[src/rtl/pipe_pkg.sv]
// Shared constants and scoreboard-counter helpers for the write-back register file.
package pipe_pkg;

   localparam int NREG = 32;
   localparam int DW   = 32;
   localparam int AW   = 5;
   localparam int CW   = 2;

   localparam logic [AW-1:0] REG_ZERO = AW'(0);
   localparam logic [AW-1:0] REG_RA   = AW'(31);

   typedef enum logic [1:0] {
      SB_HOLD = 2'd0,
      SB_INC  = 2'd1,
      SB_DEC  = 2'd2
   } sb_op_e;

   // An issue and a retire of the same register in one cycle cancel out.
   function automatic sb_op_e sb_op(input logic inc, input logic dec);
      if (inc && !dec)      return SB_INC;
      else if (dec && !inc) return SB_DEC;
      else                  return SB_HOLD;
   endfunction

endpackage

[src/rtl/pipe_sb_cnt.sv]
// Saturating up/down pending-write counter for one register; o_err flags an
// increment at full scale or a decrement at zero in the current cycle.
module pipe_sb_cnt
   import pipe_pkg::*;
#(
   parameter int W = CW
) (
   input  logic         clock,
   input  logic         resetn,
   input  logic         i_inc,
   input  logic         i_dec,
   output logic [W-1:0] o_cnt,
   output logic         o_err
);

   logic [W-1:0] r_cnt;
   sb_op_e       w_op;

   assign w_op  = sb_op(i_inc, i_dec);
   assign o_cnt = r_cnt;
   assign o_err = ((w_op == SB_INC) && (r_cnt == '1)) ||
                  ((w_op == SB_DEC) && (r_cnt == '0));

   // NOTE: state registers use non-blocking assignments so every flop samples pre-edge values.
   always_ff @(posedge clock) begin
      if (!resetn) begin
         r_cnt <= '0;
      end else begin
         case (w_op)
            SB_INC:  if (r_cnt != '1) r_cnt <= r_cnt + W'(1);
            SB_DEC:  if (r_cnt != '0) r_cnt <= r_cnt - W'(1);
            default: ;
         endcase
      end
   end

endmodule

[src/rtl/pipe_wb_regfile.sv]
// 32x32 register file with r0 tied to zero, two async read ports and a per-register
// pending-write scoreboard. Define REGFILE_BYPASS_EN for same-cycle WB write-through.
module pipe_wb_regfile
   import pipe_pkg::*;
(
   input  logic          clock,
   input  logic          resetn,
   input  logic [AW-1:0] rna,
   input  logic [AW-1:0] rnb,
   output logic [DW-1:0] qa,
   output logic [DW-1:0] qb,
   output logic          busya,
   output logic          busyb,
   input  logic          iss,
   input  logic [AW-1:0] issrn,
   input  logic          wwreg,
   input  logic [AW-1:0] wrn,
   input  logic [DW-1:0] wdi,
   output logic          sb_err
);

   logic [DW-1:0] r_regs [NREG];
   logic          r_sb_err;

   logic [CW-1:0] w_cnt [NREG];
   logic [NREG-1:0] w_err;
   logic          w_wr;

   assign w_wr = wwreg && (wrn != REG_ZERO);

   // r0 never has a counter: index 0 can never be busy or raise an error.
   assign w_cnt[0] = '0;
   assign w_err[0] = 1'b0;

   for (genvar g = 1; g < NREG; g++) begin : g_sb
      pipe_sb_cnt #(.W(CW)) u_cnt (
         .clock  (clock),
         .resetn (resetn),
         .i_inc  (iss   && (issrn == AW'(g))),
         .i_dec  (wwreg && (wrn   == AW'(g))),
         .o_cnt  (w_cnt[g]),
         .o_err  (w_err[g])
      );
   end

   // NOTE: the storage array is reset because the architectural state must read zero after reset.
   always_ff @(posedge clock) begin
      if (!resetn) begin
         for (int i = 0; i < NREG; i++) r_regs[i] <= '0;
         r_sb_err <= 1'b0;
      end else begin
         if (w_wr) r_regs[wrn] <= wdi;
         r_sb_err <= r_sb_err | (|w_err);
      end
   end

   assign sb_err = r_sb_err;

   // NOTE: every output of this block gets a default first so no latch is inferred.
   always_comb begin
      qa    = (rna == REG_ZERO) ? '0 : r_regs[rna];
      qb    = (rnb == REG_ZERO) ? '0 : r_regs[rnb];
      busya = (w_cnt[rna] != '0);
      busyb = (w_cnt[rnb] != '0);
`ifdef REGFILE_BYPASS_EN
      if (w_wr && (wrn == rna)) begin
         qa = wdi;
         if ((w_cnt[rna] == CW'(1)) && !(iss && (issrn == rna))) busya = 1'b0;
      end
      if (w_wr && (wrn == rnb)) begin
         qb = wdi;
         if ((w_cnt[rnb] == CW'(1)) && !(iss && (issrn == rnb))) busyb = 1'b0;
      end
`endif
   end

endmodule
[config.mk]
export PLATFORM = asap7
export DESIGN_NAME = pipe_wb_regfile
export DESIGN_NICKNAME = d
export VERILOG_FILES = /design/src/rtl/pipe_pkg.sv /design/src/rtl/pipe_sb_cnt.sv /design/src/rtl/pipe_wb_regfile.sv
export SDC_FILE = /design/constraint.sdc
export NUM_CORES = 2
export LEC_CHECK = 0
export BUFFER_PORTS_ARGS = -buffer_cell BUFx2_ASAP7_75t_R
export CAP_MARGIN = 20
export CORE_ASPECT_RATIO = 1.4
export CORE_MARGIN = 1
export CORE_UTILIZATION = 40
export CORNER = WC
export DETAILED_ROUTE_END_ITERATION = 8
export GPL_ROUTABILITY_DRIVEN = 0
export PLACE_DENSITY = 0.63
export SLEW_MARGIN = 20
export SYNTH_ARGS = -nofsm -noshare
export SYNTH_HDL_FRONTEND = slang
export SYNTH_SLANG_ARGS = --single-unit
[constraint.sdc]
# times in ps, capacitances in fF
create_clock -name clock -period 610 [get_ports clock]
set_input_delay 91.5 -clock clock [delete_from_list [all_inputs] [get_ports clock]]
set_output_delay 91.5 -clock clock [all_outputs]
set_load 1 [all_outputs]
==> run_results.csv <==
group,metric,value,unit
yosys,synth_warnings,1,
global_routing,track_usage,0.154,
setup_path,cp-end-kind,"primary output",
clock_tree,root_buffer,"BUFx16f",
setup_path,slowest_delay,78,ps
global_routing,grt_pass1_wl,46.4,mm
yosys,avgSynthCellArea,0.112,µm²
clock_tree,hold_buffers,0,
place,place_inst,8640,
layout,final_util,0.434,
yosys,yosysTopAreaCell,"DFFHQNx1",
sta,worst_pin_slew,236,ps
setup_path,cp_max_fo,10,
floorplan,die_y,59.0,µm
yosys,ys_types,42,
place,dpl_cell_area,946,µm²
sta,hold_viol,0,
setup_path,required,519,ps
yosys,syn_area,929,µm²
pwr,p_leak,13.4,µW
route,first_pass_iters,5,
route,postRouteAntennaNets,0,
sta,rsz0062_at_grt,"yes",
yosys,syn-num-nets,8387,
yosys,syn_inst,8331,
floorplan,initial_utilization,0.403,
run_status,violations,"negative setup slack",
pwr,powerDensity,3770,nW/µm²
yosys,async_reset_ff_frac,0,
route,drtIter0Drc,2690,
clock_tree,clockBufferDepth,3,
sta,min_period_over_period,1.06,
floorplan,die-area,2520,µm²
yosys,synth_flop_cell,"DFFHQNx1",
floorplan,io_pins,123,
layout,mostFrequentLayoutCells,"1281 x AO21x1, 1219 x AND3x1, 1083 x INVx1, 1055 x DFFHQNx1, 820 x OA211x2",
place,hpwlAfterDp,21.2,mm
route,vias_per_cell,9.40,
sta,timing.final.ws_setup,-34.1,ps
setup_path,crit_type,"in2out",
global_routing,grt_remaining_overflow,0,
floorplan,die_x,42.7,µm
run_status,status,"complete, but fails checks",
clock_tree,htreeDepth,2,
pwr,peakVddDrop,0.00253,V
setup_path,crit_arrival,553,ps
sta,max_freq,1.55,GHz
sta,finalClockSkew,6.74,ps
place,io_buffer_count,122,
sta,setup_violations,43,
floorplan,fp.coreArea,2310,µm²
clock_tree,cts_num_sinks,1055,
setup_path,crit_top_cell,"BUFx3",
yosys,yosys-top-cells-area,"DFFHQNx1 33%, AO21x1 12%, AND3x1 12%",
sta,finalCriticalPeriod,644,ps
setup_path,critPathSlowestCell,"OR5x1",
global_routing,grt_max_degree,96,
route,wl_per_cell,3.86,µm
layout,areaGrowthSynthToFinish,7.76,%
layout,insertedDiodeCount,0,
route,finalWirelength,34.3,mm
clock_tree,cts.reportedPaths.clkPinSlew,22,ps
place,place_ws,-32.0,ps
layout,drive_gt1_frac,0.255,
clock_tree,clock_latency,139,ps
yosys,yosys.area.top_type_share,0.331,
yosys,yosysSeqAreaShare,0.331,
clock_tree,numCtsBuffers,60,
layout,final_common_cell,"AO21x1",
setup_path,cp-start-kind,"input pin",
layout,fin_nets,8366,
flow_run,drv_cap,0,
sta,drv_slew,0,
worst_hold_path,min_path_type,"in2reg",
layout,finalNonFillerCells,8885,
clock_tree,cts_tree,"built",
route,vias,83500,
global_routing,grt_pass1_vias,69300,
floorplan,num_rows,210,
sta,relSlewSlack,0.261,
layout,fin_area,1000,µm²
setup_path,cp_cell_sequence,"BUFx8 -> BUFx3 -> OR2x2 -> NOR2x1 -> OR5x1 -> AND3x1 -> OA21x2 -> AO221x1 -> BUFx3",
route,drc_errors,0,
yosys,synth-seq-cells,1055,
synth_stat cells, types with 4 or more instances:
cell         n
NAND3x1      5
AO221x1     58
BUFx6f       4
AO222x2     27
AND4x1      11
NOR2x1     107
BUFx3        4
OA21x2     155
OAI21x1     16
AO32x1      30
BUFx2      841
AOI211x1    14
DFFHQNx1  1055
AOI21x1     39
AND3x1    1226
OR4x1       24
AND4x2       4
OR3x1      458
OA211x2    820
OAI22x1     34
NOR3x1       9
NAND2x1    764
OR2x2       34
OA222x2     28
AND2x2     118
AND5x1      12
INVx1     1093
OA22x2      28
OR4x2        5
AO21x1    1286
OR5x1        7
metal layers:
metal	track usage	vias up	wire [µm]
M5	0.0311	40	1160
M2	0.338	45600	10400
M6	0	4	46
M3	0.326	8241	16900
M7	0.000196	-	8
M1	-	28700	-
M4	0.0544	910	5810
critical path: cells and delay by family:
family,cells,cell delay [ps]
AOI/OAI and AO/OA,2,96
buffers and inverters,3,127
and+or+nand+nor,4,215
sequential cells by signal (all words and copies together) (netlist names):
name              flops
g_sb.u_cnt.o_cnt     62
r_regs              992
sb_err                1
report_power, final:
group / total [µW] / switching [µW] / internal [µW]
Sequential: 1640 / 8.40 / 1630
Combinational: 582 / 321 / 251
Clock: 1550 / 607 / 945
final cells by class:
cell class | instances | area [µm²]
fillers | 11400 | 1300
multi-input cells | 5328 | 511
flip-flops and latches | 1055 | 308
repair buffers | 769 | 84.8
inverters | 1095 | 48.4
clock buffers | 102 | 33.0
well taps | 526 | 15.3
clock inverters | 9 | 0.831
repair inverters | 1 | 0.0875
worst paths after layout:
kind	slack [ps]	cells after the start	endpoint	from
min reg2reg	112	2	g_sb[18].u_cnt.o_cnt[1]	g_sb[18].u_cnt.o_cnt[1]
min	49	2	r_regs[7][5]	wdi[5]
max	-34	9	busyb	rnb[1]
max reg2reg	153	7	sb_err	g_sb[15].u_cnt.o_cnt[0]
logic make-up after synthesis:
kind of cell | after synthesis | share of synthesized area
simple gates | 2788 | 0.265
compound gates | 2540 | 0.284
buf+inv | 1948 | 0.119
flops | 1055 | 0.331
what timing repair did:
action | in CTS | in global routing
hold endpoints to repair | 0 | 0
gates cloned | 0 | 12
endpoints found under the setup margin | 66 | 66
gates resized for setup | 139 | 148
pin swaps | 173 | 118
setup buffers | 78 | 44
through the flow:
stage / setup TNS (ps) / hold WS [ps] / total power, µW
after floorplan: 0 / 104 / 2110
after detailed placement: -895 / 110 / 2240
final: -563 / 48.8 / 3780
after global placement: -870 / 107 / 2240
after CTS: -776 / 29.3 / 3740
after global routing: -1054 / 39.3 / 3830
Note: power is estimated with default switching activity, not from simulation.
